--- config.mk ---
export PLATFORM = ihp-sg13g2
export DESIGN_NAME = ic_arb
export DESIGN_NICKNAME = d
export VERILOG_FILES = /design/src/rtl/mem_common.sv /design/src/rtl/ic_arb_idtbl.sv /design/src/rtl/ic_arb.sv
export SDC_FILE = /design/constraint.sdc
export NUM_CORES = 1
export LEC_CHECK = 0
export ABC_AREA = 1
export BUFFER_PORTS_ARGS = -buffer_cell sg13g2_buf_2
export CAP_MARGIN = 20
export CORE_MARGIN = 17
export CORE_UTILIZATION = 50
export DETAILED_ROUTE_END_ITERATION = 8
export PLACE_DENSITY = 0.94
export SLEW_MARGIN = 20
export SYNTH_ARGS = -nofsm -noshare
export SYNTH_HDL_FRONTEND = slang
export SYNTH_SLANG_ARGS = --single-unit
--- constraint.sdc ---
create_clock -name clk -period 2.7 [get_ports clk]
set_clock_uncertainty 0.15 [all_clocks]
set_input_delay 0.54 -clock clk [delete_from_list [all_inputs] [get_ports clk]]
set_output_delay 0.54 -clock clk [all_outputs]
set_load 0.02 [all_outputs]
--- src/rtl/mem_common.sv ---
// mem_common: shared memory-request types used by the instruction-side
// front end, the icache and the request arbiter sitting between them.
//   t_mem_req   : request  {valid, id, addr}
//   t_mem_rsp   : response {valid, id, data}
//   t_arb_src   : which requester owns an outstanding cache id
//   t_arb_entry : one slot of the arbiter's outstanding-id table
package mem_common;

    localparam int MEM_ID_W   = 4;
    localparam int MEM_ADDR_W = 32;
    localparam int MEM_DATA_W = 32;

    typedef struct packed {
        logic                  valid;
        logic [MEM_ID_W-1:0]   id;
        logic [MEM_ADDR_W-1:0] addr;
    } t_mem_req;

    typedef struct packed {
        logic                  valid;
        logic [MEM_ID_W-1:0]   id;
        logic [MEM_DATA_W-1:0] data;
    } t_mem_rsp;

    typedef enum logic {
        ARB_SRC_FB = 1'b0,
        ARB_SRC_PF = 1'b1
    } t_arb_src;

    typedef struct packed {
        logic                valid;
        t_arb_src            src;
        logic                squash;
        logic [MEM_ID_W-1:0] orig_id;
    } t_arb_entry;

endpackage

--- src/rtl/ic_arb_idtbl.sv ---
// ic_arb_idtbl: table of outstanding icache ids for ic_arb.
// Each entry remembers which requester issued it, the requester's own id,
// and whether a front-end flush has squashed it.
//   clk, reset_n     : clock, asynchronous active-low reset
//   alloc            : write a new entry at alloc_idx this cycle
//   alloc_src        : owner of the new entry
//   alloc_orig_id    : requester id to restore on the response
//   free, free_idx   : release entry free_idx (cache response seen)
//   flush            : squash every valid demand (FB) entry
//   full             : no free entry this cycle
//   alloc_idx        : lowest free entry index, zero-extended to id width
//   empty_next       : no entry will be valid next cycle
//   entries          : registered table contents
module ic_arb_idtbl
    import mem_common::*;
#(
    parameter int NUM_IDS = 4
) (
    input  logic                     clk,
    input  logic                     reset_n,
    input  logic                     alloc,
    input  t_arb_src                 alloc_src,
    input  logic [MEM_ID_W-1:0]      alloc_orig_id,
    input  logic                     free,
    input  logic [MEM_ID_W-1:0]      free_idx,
    input  logic                     flush,
    output logic                     full,
    output logic [MEM_ID_W-1:0]      alloc_idx,
    output logic                     empty_next,
    output t_arb_entry [NUM_IDS-1:0] entries
);

    localparam int IDX_W = (NUM_IDS > 1) ? $clog2(NUM_IDS) : 1;

    t_arb_entry [NUM_IDS-1:0] entries_q;
    t_arb_entry [NUM_IDS-1:0] entries_d;
    logic       [IDX_W-1:0]   alloc_sel;
    logic       [IDX_W-1:0]   free_sel;
    logic                     found;

    assign free_sel  = free_idx[IDX_W-1:0];
    assign alloc_idx = MEM_ID_W'(alloc_sel);
    assign full      = !found;
    assign entries   = entries_q;

    // Lowest-index free entry, taken from the registered valid bits only, so
    // an entry released this cycle is not reusable until the next one.
    always_comb begin
        found     = 1'b0;
        alloc_sel = '0;
        for (int unsigned i = 0; i < NUM_IDS; i++) begin
            if (!found && !entries_q[i].valid) begin
                found     = 1'b1;
                alloc_sel = IDX_W'(i);
            end
        end
    end

    // Free and allocate always touch different entries (free targets a valid
    // entry, alloc a free one), so their order here does not matter.
    always_comb begin
        entries_d = entries_q;
        if (flush) begin
            for (int unsigned i = 0; i < NUM_IDS; i++) begin
                if (entries_q[i].valid && entries_q[i].src == ARB_SRC_FB) begin
                    entries_d[i].squash = 1'b1;
                end
            end
        end
        if (free) begin
            entries_d[free_sel] = '0;
        end
        if (alloc) begin
            entries_d[alloc_sel] = '{valid: 1'b1, src: alloc_src,
                                     squash: 1'b0, orig_id: alloc_orig_id};
        end
    end

    always_comb begin
        empty_next = 1'b1;
        for (int unsigned i = 0; i < NUM_IDS; i++) begin
            if (entries_d[i].valid) begin
                empty_next = 1'b0;
            end
        end
    end

    always_ff @(posedge clk or negedge reset_n) begin
        if (!reset_n) begin
            entries_q <= '0;
        end else begin
            entries_q <= entries_d;
        end
    end

endmodule

--- src/rtl/ic_arb.sv ---
// ic_arb: shares the icache's single request port between the fetch buffer
// (demand, FB) and the next-line prefetcher (PF). Requester ids are remapped
// onto a small table of outstanding cache ids; each cache response is steered
// back to its owner with the original id restored. A front-end flush squashes
// outstanding demand responses.
//   clk, reset_n    : clock, asynchronous active-low reset
//   fb_arb_req_nnn  : demand request in;   arb_fb_gnt_nnn : demand accepted
//   pf_arb_req_nnn  : prefetch request in; arb_pf_gnt_nnn : prefetch accepted
//   flush_nnn       : front-end redirect, squash outstanding demand
//   arb_ic_req_nnn  : registered request to icache (id = table index)
//   ic_arb_rsp_nnn  : response from icache
//   arb_fb_rsp_nnn  : demand response, original id restored
//   arb_pf_rsp_nnn  : prefetch response, original id restored
//   arb_idle_nnn    : registered; no entry valid and no issue pending
module ic_arb
    import mem_common::*;
#(
    parameter int NUM_IDS    = 4,
    parameter int STARVE_MAX = 3,
    parameter int LATENCY    = 1
) (
    input  logic     clk,
    input  logic     reset_n,
    input  t_mem_req fb_arb_req_nnn,
    output logic     arb_fb_gnt_nnn,
    input  t_mem_req pf_arb_req_nnn,
    output logic     arb_pf_gnt_nnn,
    input  logic     flush_nnn,
    output t_mem_req arb_ic_req_nnn,
    input  t_mem_rsp ic_arb_rsp_nnn,
    output t_mem_rsp arb_fb_rsp_nnn,
    output t_mem_rsp arb_pf_rsp_nnn,
    output logic     arb_idle_nnn
);

    localparam int IDX_W = (NUM_IDS > 1) ? $clog2(NUM_IDS) : 1;
    localparam int SC_W  = (STARVE_MAX > 0) ? $clog2(STARVE_MAX + 1) : 1;

    logic                     tbl_full;
    logic [MEM_ID_W-1:0]      tbl_alloc_idx;
    logic                     tbl_empty_next;
    t_arb_entry [NUM_IDS-1:0] tbl_entries;

    logic                     can_grant;
    logic                     pf_priority;
    logic                     grant;
    t_arb_src                 win_src;
    logic [MEM_ID_W-1:0]      win_id;
    logic [MEM_ADDR_W-1:0]    win_addr;
    logic [SC_W-1:0]          starve_cnt;

    logic                     rsp_idx_ok;
    logic [IDX_W-1:0]         rsp_sel;
    t_arb_entry               rsp_ent;
    logic                     rsp_hit;
    logic                     rsp_fwd;

    // ---------------------------------------------------------------- arbitration
    // Reset gates the grants so every output reads 0 while reset_n is low.
    assign can_grant   = reset_n && !tbl_full && !flush_nnn;
    assign pf_priority = (starve_cnt == SC_W'(STARVE_MAX)) && pf_arb_req_nnn.valid;

    assign arb_fb_gnt_nnn = can_grant && fb_arb_req_nnn.valid && !pf_priority;
    assign arb_pf_gnt_nnn = can_grant && pf_arb_req_nnn.valid &&
                            (pf_priority || !fb_arb_req_nnn.valid);
    assign grant          = arb_fb_gnt_nnn || arb_pf_gnt_nnn;

    assign win_src  = arb_pf_gnt_nnn ? ARB_SRC_PF : ARB_SRC_FB;
    assign win_id   = arb_pf_gnt_nnn ? pf_arb_req_nnn.id   : fb_arb_req_nnn.id;
    assign win_addr = arb_pf_gnt_nnn ? pf_arb_req_nnn.addr : fb_arb_req_nnn.addr;

    // ---------------------------------------------------------------- id table
    assign rsp_idx_ok = int'(ic_arb_rsp_nnn.id) < NUM_IDS;
    assign rsp_sel    = ic_arb_rsp_nnn.id[IDX_W-1:0];
    assign rsp_ent    = tbl_entries[rsp_sel];
    assign rsp_hit    = ic_arb_rsp_nnn.valid && rsp_idx_ok && rsp_ent.valid;
    // Squash is read from the registered table, so a response arriving in the
    // flush cycle itself is still delivered.
    assign rsp_fwd    = rsp_hit && !rsp_ent.squash;

    ic_arb_idtbl #(
        .NUM_IDS (NUM_IDS)
    ) u_idtbl (
        .clk           (clk),
        .reset_n       (reset_n),
        .alloc         (grant),
        .alloc_src     (win_src),
        .alloc_orig_id (win_id),
        .free          (rsp_hit),
        .free_idx      (ic_arb_rsp_nnn.id),
        .flush         (flush_nnn),
        .full          (tbl_full),
        .alloc_idx     (tbl_alloc_idx),
        .empty_next    (tbl_empty_next),
        .entries       (tbl_entries)
    );

    // ---------------------------------------------------------------- steering
    always_comb begin
        arb_fb_rsp_nnn = '0;
        arb_pf_rsp_nnn = '0;
        if (rsp_fwd) begin
            if (rsp_ent.src == ARB_SRC_FB) begin
                arb_fb_rsp_nnn = '{valid: 1'b1, id: rsp_ent.orig_id,
                                   data: ic_arb_rsp_nnn.data};
            end else begin
                arb_pf_rsp_nnn = '{valid: 1'b1, id: rsp_ent.orig_id,
                                   data: ic_arb_rsp_nnn.data};
            end
        end
    end

    // ---------------------------------------------------------------- state
    always_ff @(posedge clk or negedge reset_n) begin
        if (!reset_n) begin
            starve_cnt     <= '0;
            arb_ic_req_nnn <= '0;
            arb_idle_nnn   <= 1'b1;
        end else begin
            // Counts demand wins while prefetch waits; any cycle with no
            // prefetch pending restarts the count.
            if (!pf_arb_req_nnn.valid || arb_pf_gnt_nnn) begin
                starve_cnt <= '0;
            end else if (arb_fb_gnt_nnn && starve_cnt != SC_W'(STARVE_MAX)) begin
                starve_cnt <= starve_cnt + SC_W'(1);
            end

            if (grant) begin
                arb_ic_req_nnn <= '{valid: 1'b1, id: tbl_alloc_idx, addr: win_addr};
            end else begin
                arb_ic_req_nnn <= '0;
            end

            arb_idle_nnn <= tbl_empty_next && !grant;
        end
    end

    // ---------------------------------------------------------------- checks
    always_ff @(posedge clk) begin
        assert (LATENCY >= 1 && STARVE_MAX >= 1 && NUM_IDS >= 1 &&
                NUM_IDS <= (1 << MEM_ID_W))
            else $error("ic_arb: illegal parameter set");
        if (reset_n && ic_arb_rsp_nnn.valid) begin
            assert (rsp_hit)
                else $warning("ic_arb: response id %0d has no outstanding entry, dropped",
                              ic_arb_rsp_nnn.id);
        end
    end

endmodule

Yosys cells after proc, flatten, opt, wreduce, memory -nomap -nowiden
Cells that the tools add are included.
{"block": "totals", "elab_cells": 109, "in_bits": 114, "output_inout_bits": 114, "ff_bits": 68}
{"block": "classes", "muxes": 38, "n_bitwise": 6, "order_cmp": 5, "reduce_logical": 36, "eq_ne": 2, "addsub": 1}
{"operator": "$mux W37", "count": 5}
{"operator": "$mux W28", "count": 2}
{"operator": "$mux W32", "count": 1}
{"operator": "$and A28 B28 Y28", "count": 1}
{"operator": "$bwmux W28", "count": 1}
{"operator": "$demux W7 S2", "count": 2}
{"operator": "$not A28 Y28", "count": 1}
{"operator": "$logic_and A1 B1 Y1", "count": 21}
{"operator": "$mux W7", "count": 3}
{"operator": "$mux W1", "count": 18}
{"operator": "$bmux W7 S2", "count": 1}
{"operator": "$logic_not A1 Y1", "count": 11}
{"operator": "$mux W2", "count": 4}
{"operator": "$lt A2 B3 Y1 const B", "count": 2}
{"operator": "$ge A2 B1 Y1 const B", "count": 2}
{"operator": "$lt A4 B3 Y1 const B", "count": 1}
{"operator": "$mux W4", "count": 1}
{"operator": "$not A1 Y1", "count": 4}
{"operator": "$logic_or A1 B1 Y1", "count": 3}
{"operator": "$add A2 B1 Y2 const B", "count": 1}
{"operator": "$eq A2 B2 Y1 const B", "count": 1}
{"operator": "$ne A2 B2 Y1 const B", "count": 1}
{"operator": "$reduce_bool A2 Y1", "count": 1}

Longest topological paths before layout
Gate-level depths: netlist of the first run.
{"block": "logic_depth", "word_depth": 21, "depth_mapped": 11, "depth_no_buf": 10}

By module
From an unflattened synthesis of the first run, not the netlist that was laid out.
{"block": "hier_totals", "hier_cells": 461, "area_unflattened_um2": 6889.1}
{"module": "ic_arb", "instances": 1, "area_each_um2": 4592.1, "seq_area_each_um2": 1959.6, "cells_per_inst": 316}
{"module": "ic_arb_idtbl", "instances": 1, "area_each_um2": 2297.0, "seq_area_each_um2": 1371.7, "cells_per_inst": 145}

Worst setup path after synthesis of the first run
No wires, ideal clock.
{"block": "synth_timing", "kind": "input -> output", "start": "input ic_arb_rsp_nnn[33] (netlist name)", "end": "output arb_pf_rsp_nnn[10] (netlist name)", "setup_slack_ns": 0.646, "stages": 11, "arrival_time_ns": 1.364, "path_buffers": 2, "path_cell_list": "inv_1 -> nand2_1 -> nor2b_1 -> nor2_1 -> nand2_1 -> and2_1 -> nand2_1 -> or2_1 -> buf_4 -> buf_4 -> nor2_1"}
{"item": "from (decl)", "line_no": "ic_arb.sv:30", "text": "input t_mem_rsp ic_arb_rsp_nnn,"}
{"item": "to (decl)", "line_no": "ic_arb.sv:32", "text": "output t_mem_rsp arb_pf_rsp_nnn,"}

==> results of run 1 <==
## per-stage QoR
stage	setup WS, ps	utilization (%)
floorplan	646	-
global placement	322	68.6
detailed placement	149	68.6
CTS	139	72.4
global route	17.5	72.6
finish	201	72.6
## layout make-up
| type | count | share of cell area [%] |
|---|---|---|
| inverters | 91 | 5.49 |
| tie cells | 2 | 0.161 |
| clock buffers | 17 | 4.34 |
| flip-flops and latches | 66 | 35.8 |
| clock inverters | 14 | 0.845 |
| repair buffers | 265 | 26.0 |
| multi-input cells | 290 | 27.3 |
## power breakdown
part	switching (mW)	internal, mW
combinational	0.339	0.247
clock	0.274	0.461
sequential	0.100	1.66
## final timing paths
kind / from / to / cells after the start
worst min-delay path: u_idtbl.entries[18] / u_idtbl.entries[18] / 2
worst min register to register: u_idtbl.entries[18] / u_idtbl.entries[18] / 2
min in group asynchronous: reset_n / u_idtbl.entries[6] / 1
max in group asynchronous: reset_n / arb_ic_req_nnn[24] / 4
worst max-delay path: ic_arb_rsp_nnn[33] / arb_pf_rsp_nnn[18] / 13
worst max register to register: u_idtbl.entries[13] / arb_ic_req_nnn[11] / 9
## synth_stat cells, types with 8 or more instances
cell / count / area [um2]
dfrbpq_1: 66 / 3230
nand3_1: 75 / 680
nor2b_1: 12 / 109
nor2_1: 73 / 530
inv_1: 91 / 495
o21ai_1: 37 / 336
a21oi_1: 8 / 72.6
buf_2: 9 / 81.6
nand2_1: 48 / 348
a22oi_1: 10 / 108
buf_1: 8 / 58.1
## routing by layer
layer	up-vias	GRT usage (%)	wire, um
Metal1	2061	-	-
Metal2	1816	24.9	8120
Metal3	100	20.7	9700
Metal4	0	0.105	501
Metal5	-	0	0
## registers in the layout, indices dropped and copies added (netlist names)
signal and count:
u_idtbl.entries 28, starve_cnt 2, arb_ic_req_nnn 35, arb_idle_nnn 1
## kinds of logic after synthesis
logic type / Yosys count / synth area share, %
buffers and inverters: 115 / 11.7
and+or+nand+nor: 234 / 29.9
other: 1 / 0.112
DFF: 66 / 50.0
AOI/OAI and AO/OA: 56 / 8.22
## critical path, cell delays in order
cell and delay (ps):
buf_2 80, inv_1 40, nand2_1 90, nor2b_1 90, nor2_1 60, nand2_1 100, and2_1 120, nand2_1 50
or2_1 170, buf_1 120, buf_1 140, nor2_1 90, buf_2 120
==> results.toml, run 1 <==
[status]
outcome = "finished with violations"
violations = "max-fanout violations"

[timing]
clock.fmax_mhz = 400
rsz0062_at_grt = "no"
setup_viol = 0
finalMaxSlewViolations = 0
worst_pin_slew_ps = 325
final.setup.tns_ps = 0
hold_slack_ps = 143
period_needed_ps = 2500
post-route-period-util_pct = 92.5
drv_fanout = 1
hold_violations = 0
slew_headroom_pct = 87.0

[floorplanning]
dieWidth_um = 148
ioPinCount = 228
tap_cells = 0
fp.dieH_um = 148
rows = 29
initial_core_util_pct = 52.0
core_mm2 = 0.0124
dieArea_mm2 = 0.0218

[worst_setup_path]
cp_data_required_time_ps = 2010
end_kind = "output pin"
r2r_setup_slack_ps = 830
crit_type = "in2out"
worst_setup_path_start_kind = "input pin"
crit_path_max_fanout = 8
arrival_ps = 1810

[yosys]
synth_ff_type = "dfrbpq_1"
ys_types = 22
ys_seq_area_share_pct = 50.0
syn-instance-count = 472
yosys_warnings = 1
netlist_area_mm2 = 0.00646
syn_area_per_cell_um2 = 13.7
ys_seq_elements = 66

[finish]
syn_to_final_growth_pct = 39.6
nFillCells = 554
ff_latch_area_mm2 = 0.00323
multi_input_area_mm2 = 0.00247
final_common_cell = "buf_2"
layout.cells.non_filler = 745
n_antenna_cell = 0
final_layout_size_suffix_gt1_share_pct = 34.0
nNetsFinal = 847
design_area_mm2 = 0.00902
final_cell_mix = "buf_2 (228), inv_1 (105), nand3_1 (75)"

[global_route]
track_usage_pct = 11.3
grt_pass1_wl_mm = 27.4
antenna_found_initial = 0
grt_max_degree = 17
grt_overflow_total = 0
grt_pass1_vias = 3973

[clocking]
cts_buffers = 17
htree_levels = 4
path_clk_slew_ps = 30
cts_buffer_depth = 2
ctsHoldBuffers = 0
cts_tree = "built"
clk_latency_ps = 330
clock_sinks = 66
cts_resized = 0
cts_setup_buffers = 0
root_buffer = "buf_4"

[routing]
drt_pass1_iterations = 6
finalWirelength_mm = 18.3
drt_iter0_markers = 254
ant_nets = 0
wl_per_cell_um = 24.6
vias_per_cell = 5.34
vias = 3977
drc = 0

[placement]
portBuffers = 225
dp.final_hpwl_mm = 15.5
dpl_cell_area_mm2 = 0.00852
place_inst = 711
gp_congestion = 0.658

[worst_hold_path]
hold_path.class = "reg2reg"

[power_and_ir_drop]
p_leak_nw = 282
p_per_area_mw_per_mm2 = 342
ir_drop_uv = 4010
finalPower_mw = 3.09

[flow_run]
maxCapViolCount = 0
(Power assumes the default switching activity.)
==> run 2, diff against run 1 <==
CORE_UTILIZATION = 46   (was 50)
PLACE_DENSITY = 0.88   (was 0.94)
clock period = 2.8 ns   (was 2.7 ns; I/O delays follow)
==> results.toml, run 2 (same netlist as run 1, synthesis figures left out) <==
[finish]
regMostFlops = "arb_ic_req_nnn"
final_layout_size_suffix_gt1_share_pct = 33.6
syn_to_final_growth_pct = 39.2
nNetsFinal = 845
final_core_util_pct = 67.2
final_common_cell = "buf_2"
final_cell_mix = "buf_2 (226), inv_1 (105), nand3_1 (75)"
largest_reg_flops = 35
design_area_mm2 = 0.00900
n_antenna_cell = 0

[routing]
vias = 3933
wl_metal2_mm = 8.09
wl_per_cell_um = 24.4
ant_nets = 0
drt_iter0_markers = 323
drt_pass1_iterations = 5
drc = 0
finalWirelength_mm = 18.1
routed-wl-metal4_um = 756
metal3_length_mm = 9.28
vias_per_cell = 5.29

[timing]
rsz0062_at_grt = "no"
worst_pin_slew_ps = 321
hold_violations = 0
hold_slack_ps = 144
setup_viol = 0
period_needed_ps = 2510
drv_fanout = 1
finalMaxSlewViolations = 0
slew_headroom_pct = 87.2
post-route-period-util_pct = 89.8
final.setup.tns_ps = 0
clock.fmax_mhz = 398

[global_route]
grt_overflow_total = 0
track_usage_pct = 10.5
grt_max_degree = 17
grt_pass1_wl_mm = 27.7
antenna_found_initial = 0
grt_pass1_vias = 3941

[worst_setup_path]
arrival_ps = 1800
cpPeakStageDelay_ps = 160
critPathTopFamily = "buffers and inverters"
crit_chain = "buf_2 > inv_1 > nand2_1 > nor2b_1 > nor2_1 > nand2_1 > and2_1 > nand3_1 > buf_1 > buf_1 > buf_1 > nor2_1 > buf_2"
critPathBufInv = 6
crit_path_max_fanout = 8
end_kind = "output pin"
worst_setup_path_start_kind = "input pin"
cp_data_required_time_ps = 2090
cp_slowest_cell = "buf_1"
crit_type = "in2out"
cpMostUsedCell = "buf_1"

[status]
outcome = "finished with violations"
violations = "max-fanout violations"

[placement]
dp.final_hpwl_mm = 15.4
dpl_cell_area_mm2 = 0.00853
gp_congestion = 0.615
portBuffers = 225

[clocking]
cts_setup_buffers = 0
htree_levels = 4
clock_sinks = 66
cts_resized = 0
root_buffer = "buf_4"
cts_buffer_depth = 2
path_clk_slew_ps = 30
ctsHoldBuffers = 0
cts_tree = "built"
clk_latency_ps = 330
cts_buffers = 17

[floorplanning]
initial_core_util_pct = 48.3
dieArea_mm2 = 0.0233
rows = 30
dieWidth_um = 153
fp.dieH_um = 153
core_mm2 = 0.0134
tap_cells = 0
ioPinCount = 228

[worst_hold_path]
hold_path.class = "reg2reg"

[power_and_ir_drop]
ir_drop_uv = 5600
finalPower_mw = 2.96
p_per_area_mw_per_mm2 = 329
p_leak_nw = 340

[flow_run]
maxCapViolCount = 0
[run 2: cell types whose count changed in the layout (fill, tap and decap cells not counted)]
cell   before  now
buf_2     228  226
buf_1      36   37
buf_4       2    1
[run 2: final cells by class]
| class | count | area [um2] |
|---|---|---|
| inverters | 91 | 495 |
| multi-input cells | 290 | 2470 |
| fillers | 661 | 4390 |
| repair buffers | 263 | 2320 |
| flip-flops and latches | 66 | 3230 |
| tie cells | 2 | 14.5 |
| clock buffers | 17 | 392 |
| clock inverters | 14 | 76.2 |
[run 2: metal layers]
layer   vias to the layer above  track usage [%]  share of wire [%]
Metal5                        -                0              0.083
Metal2                     1737             24.0                 45
Metal3                      130             18.4                 51
Metal1                     2063                -                  -
Metal4                        3            0.254                4.2
[run 2: path summary, 6_finish.rpt]
check | from | to | slack, ps | depth (start not counted)
min in group asynchronous | reset_n | arb_ic_req_nnn[16] | 310 | 1
max reg2reg | u_idtbl.entries[20] | arb_ic_req_nnn[30] | 990 | 8
max in group asynchronous | reset_n | u_idtbl.entries[7] | 1220 | 5
max | ic_arb_rsp_nnn[32] | arb_fb_rsp_nnn[27] | 290 | 13
min reg2reg | starve_cnt[1] | starve_cnt[1] | 140 | 2
min | starve_cnt[1] | starve_cnt[1] | 140 | 2
[run 2: power by group]
group	switching, mW	internal, mW	total (mW)
Clock	0.263	0.445	0.708
Combinational	0.318	0.237	0.555
Sequential	0.0959	1.60	1.70
Total	0.677	2.29	2.96
[run 2: metrics by stage]
| stage | instances | worst slack [ps] |
|---|---|---|
| 2_1_floorplan | 473 | 706 |
| 3_3_place_gp | 712 | 375 |
| 3_5_place_dp | 712 | 291 |
| 4_1_cts | 743 | 286 |
| 5_1_grt | 743 | 120 |
| 6_report | 743 | 286 |
[run 2: worst min-delay path, cell delays in order, from the launching register on]
cell and delay (ps):
dfrbpq_1 180, a21oi_1 50, nor3_1 40
==> run 3, diff against run 2 <==
CORE_UTILIZATION = 47   (was 46)
SYNTH_HIERARCHICAL = 1   (was default)
==> results.toml, run 3 <==
[global_route]
grt_overflow_total = 0
antenna_found_initial = 0
grt_pass1_wl_mm = 27.6
grt_pass1_vias = 3901
grt_max_degree = 17
track_usage_pct = 10.3

[power_and_ir_drop]
ir_drop_uv = 6090
p_per_area_mw_per_mm2 = 321
p_leak_nw = 377

[worst_setup_path]
arrival_ps = 1710
cp_data_required_time_ps = 2090
r2r_setup_slack_ps = 900
crit_type = "in2out"
worst_setup_path_start_kind = "input pin"
cp_slowest_cell = "buf_1"
r2r_cells = 12
r2r-start = "u_idtbl/entries[13]"
crit_path_max_fanout = 8
end_kind = "output pin"
cpMostUsedCell = "buf_2"
crit_path_start = "ic_arb_rsp_nnn[33]"
crit_chain = "buf_2 > buf_1 > nand2_1 > nor2b_1 > nand2b_1 > nand3_1 > buf_2 > buf_1 > nor2b_1 > buf_2"
cpPeakStageDelay_ps = 170
rr_endpoint = "arb_ic_req_nnn[5]"

[timing]
final.setup.tns_ps = 0
hold_violations = 0
post-route-period-util_pct = 86.5
drv_fanout = 1
worst_pin_slew_ps = 287
clock.fmax_mhz = 413
hold_slack_ps = 144
finalMaxSlewViolations = 0
slew_headroom_pct = 88.6
rsz0062_at_grt = "no"
setup_viol = 0
period_needed_ps = 2420

[yosys]
netlist_area_mm2 = 0.00689
ys_types = 28
syn_area_per_cell_um2 = 14.9
synth_ff_type = "dfrbpq_1"
synth_area_leader_cell = "dfrbpq_1"
ys_seq_elements = 68
yosys_warnings = 4
synth_most_common_cell = "nand2_1"
syn-instance-count = 461
synthTopCellsByCount = "nand2_1 (100), inv_1 (73), dfrbpq_1 (68), nor2b_2 (59), o21ai_1 (57)"
synth_top_area_share_pct = 48.4
synthTopCellsByArea = "dfrbpq_1 (48%), nor2b_2 (11%), nand2_1 (11%), o21ai_1 (7.5%), inv_1 (5.8%)"
ys_seq_area_share_pct = 48.4

[clocking]
path_clk_slew_ps = 30
ctsHoldBuffers = 0
cts_buffer_depth = 2
htree_levels = 4
clock_sinks = 68
cts_buffers = 17
clk_latency_ps = 330
cts_setup_buffers = 0
cts_tree = "built"
cts_resized = 0
root_buffer = "buf_4"

[routing]
finalWirelength_mm = 18.4
wl_per_cell_um = 25.0
vias = 3865
drt_pass1_iterations = 5
drt_iter0_markers = 255
drc = 0
vias_per_cell = 5.25
ant_nets = 0

[placement]
dp.final_hpwl_mm = 15.5
portBuffers = 227
gp_congestion = 0.675
place_inst = 707

[finish]
regMostFlops = "arb_ic_req_nnn"
n_antenna_cell = 0
largest_reg_flops = 37
layout.cells.non_filler = 736
final_cell_mix = "buf_2 (229), nand2_1 (100), inv_1 (85)"
nNetsFinal = 840
final_layout_size_suffix_gt1_share_pct = 42.9
syn_to_final_growth_pct = 35.3
final_common_cell = "buf_2"

[floorplanning]
core_mm2 = 0.0141
ioPinCount = 228
rows = 31
dieArea_mm2 = 0.0240
fp.dieH_um = 155
initial_core_util_pct = 48.8
tap_cells = 0
dieWidth_um = 155

[status]
outcome = "finished with violations"
violations = "max-fanout violations"

[worst_hold_path]
min_path_cells = 2
hold_path_end = "u_idtbl/entries[3]"
hp-start = "u_idtbl/entries[3]"
hold_path.class = "reg2reg"

[flow_run]
maxCapViolCount = 0
[run 3: area by class of cell]
type / count / area (um2)
fillers: 674 / 4800
flip-flops and latches: 68 / 3330
multi-input cells: 295 / 2740
repair buffers: 266 / 2350
inverters: 76 / 426
clock buffers: 17 / 392
clock inverters: 12 / 65.3
tie cells: 2 / 14.5
[run 3: stage by stage]
step	setup slack [ps]	area (um2)	utilization [%]	total power [mW]
final	377	9320	66.0	2.99
after global routing	230	9320	66.0	3.13
after CTS	373	9320	66.0	3.00
after detailed placement	371	8860	62.8	2.29
after global placement	426	8860	62.8	2.26
after floorplan	770	6900	-	2.07
[run 3: report_power, final]
group          switching, mW  internal, mW
logic                  0.316         0.262
clock network          0.264         0.442
registers             0.0876          1.62
total                  0.668          2.32
[run 3: worst max-delay path by stage]
| stage | to | slack, ps | cells after the start |
|---|---|---|---|
| after floorplan | arb_fb_rsp_nnn[0] | 770 | 10 |
| after detailed placement | arb_fb_rsp_nnn[26] | 370 | 10 |
| after global routing | arb_fb_rsp_nnn[26] | 230 | 10 |
| after global placement | arb_fb_rsp_nnn[23] | 430 | 10 |
| after CTS | arb_fb_rsp_nnn[26] | 370 | 10 |
| final | arb_fb_rsp_nnn[26] | 380 | 10 |
[run 3: worst max-delay path: cells and delay by family]
kind	cells	cell delay, ps
and+or+nand+nor	5	490
buffers and inverters	5	660
[run 3: layer usage]
metal   routed length, um  global-route usage, %  vias to the layer above
Metal1                  -                      -                     2014
Metal2               7820                   22.5                     1733
Metal3              10000                   19.1                      118
Metal4                583                 0.0570                        0
Metal5                  0                      0                        -
[run 3: kinds of logic (layout without fill, tap and decap cells)]
kind of cell | Yosys count | after routing | share of synthesized area [%]
AND/OR/NAND/NOR | 214 | 214 | 28.9
AO/OA/AOI/OAI | 81 | 81 | 10.9
buffers and inverters | 97 | 371 | 11.7
other | 1 | 2 | 0.105
flip-flops | 68 | 68 | 48.4
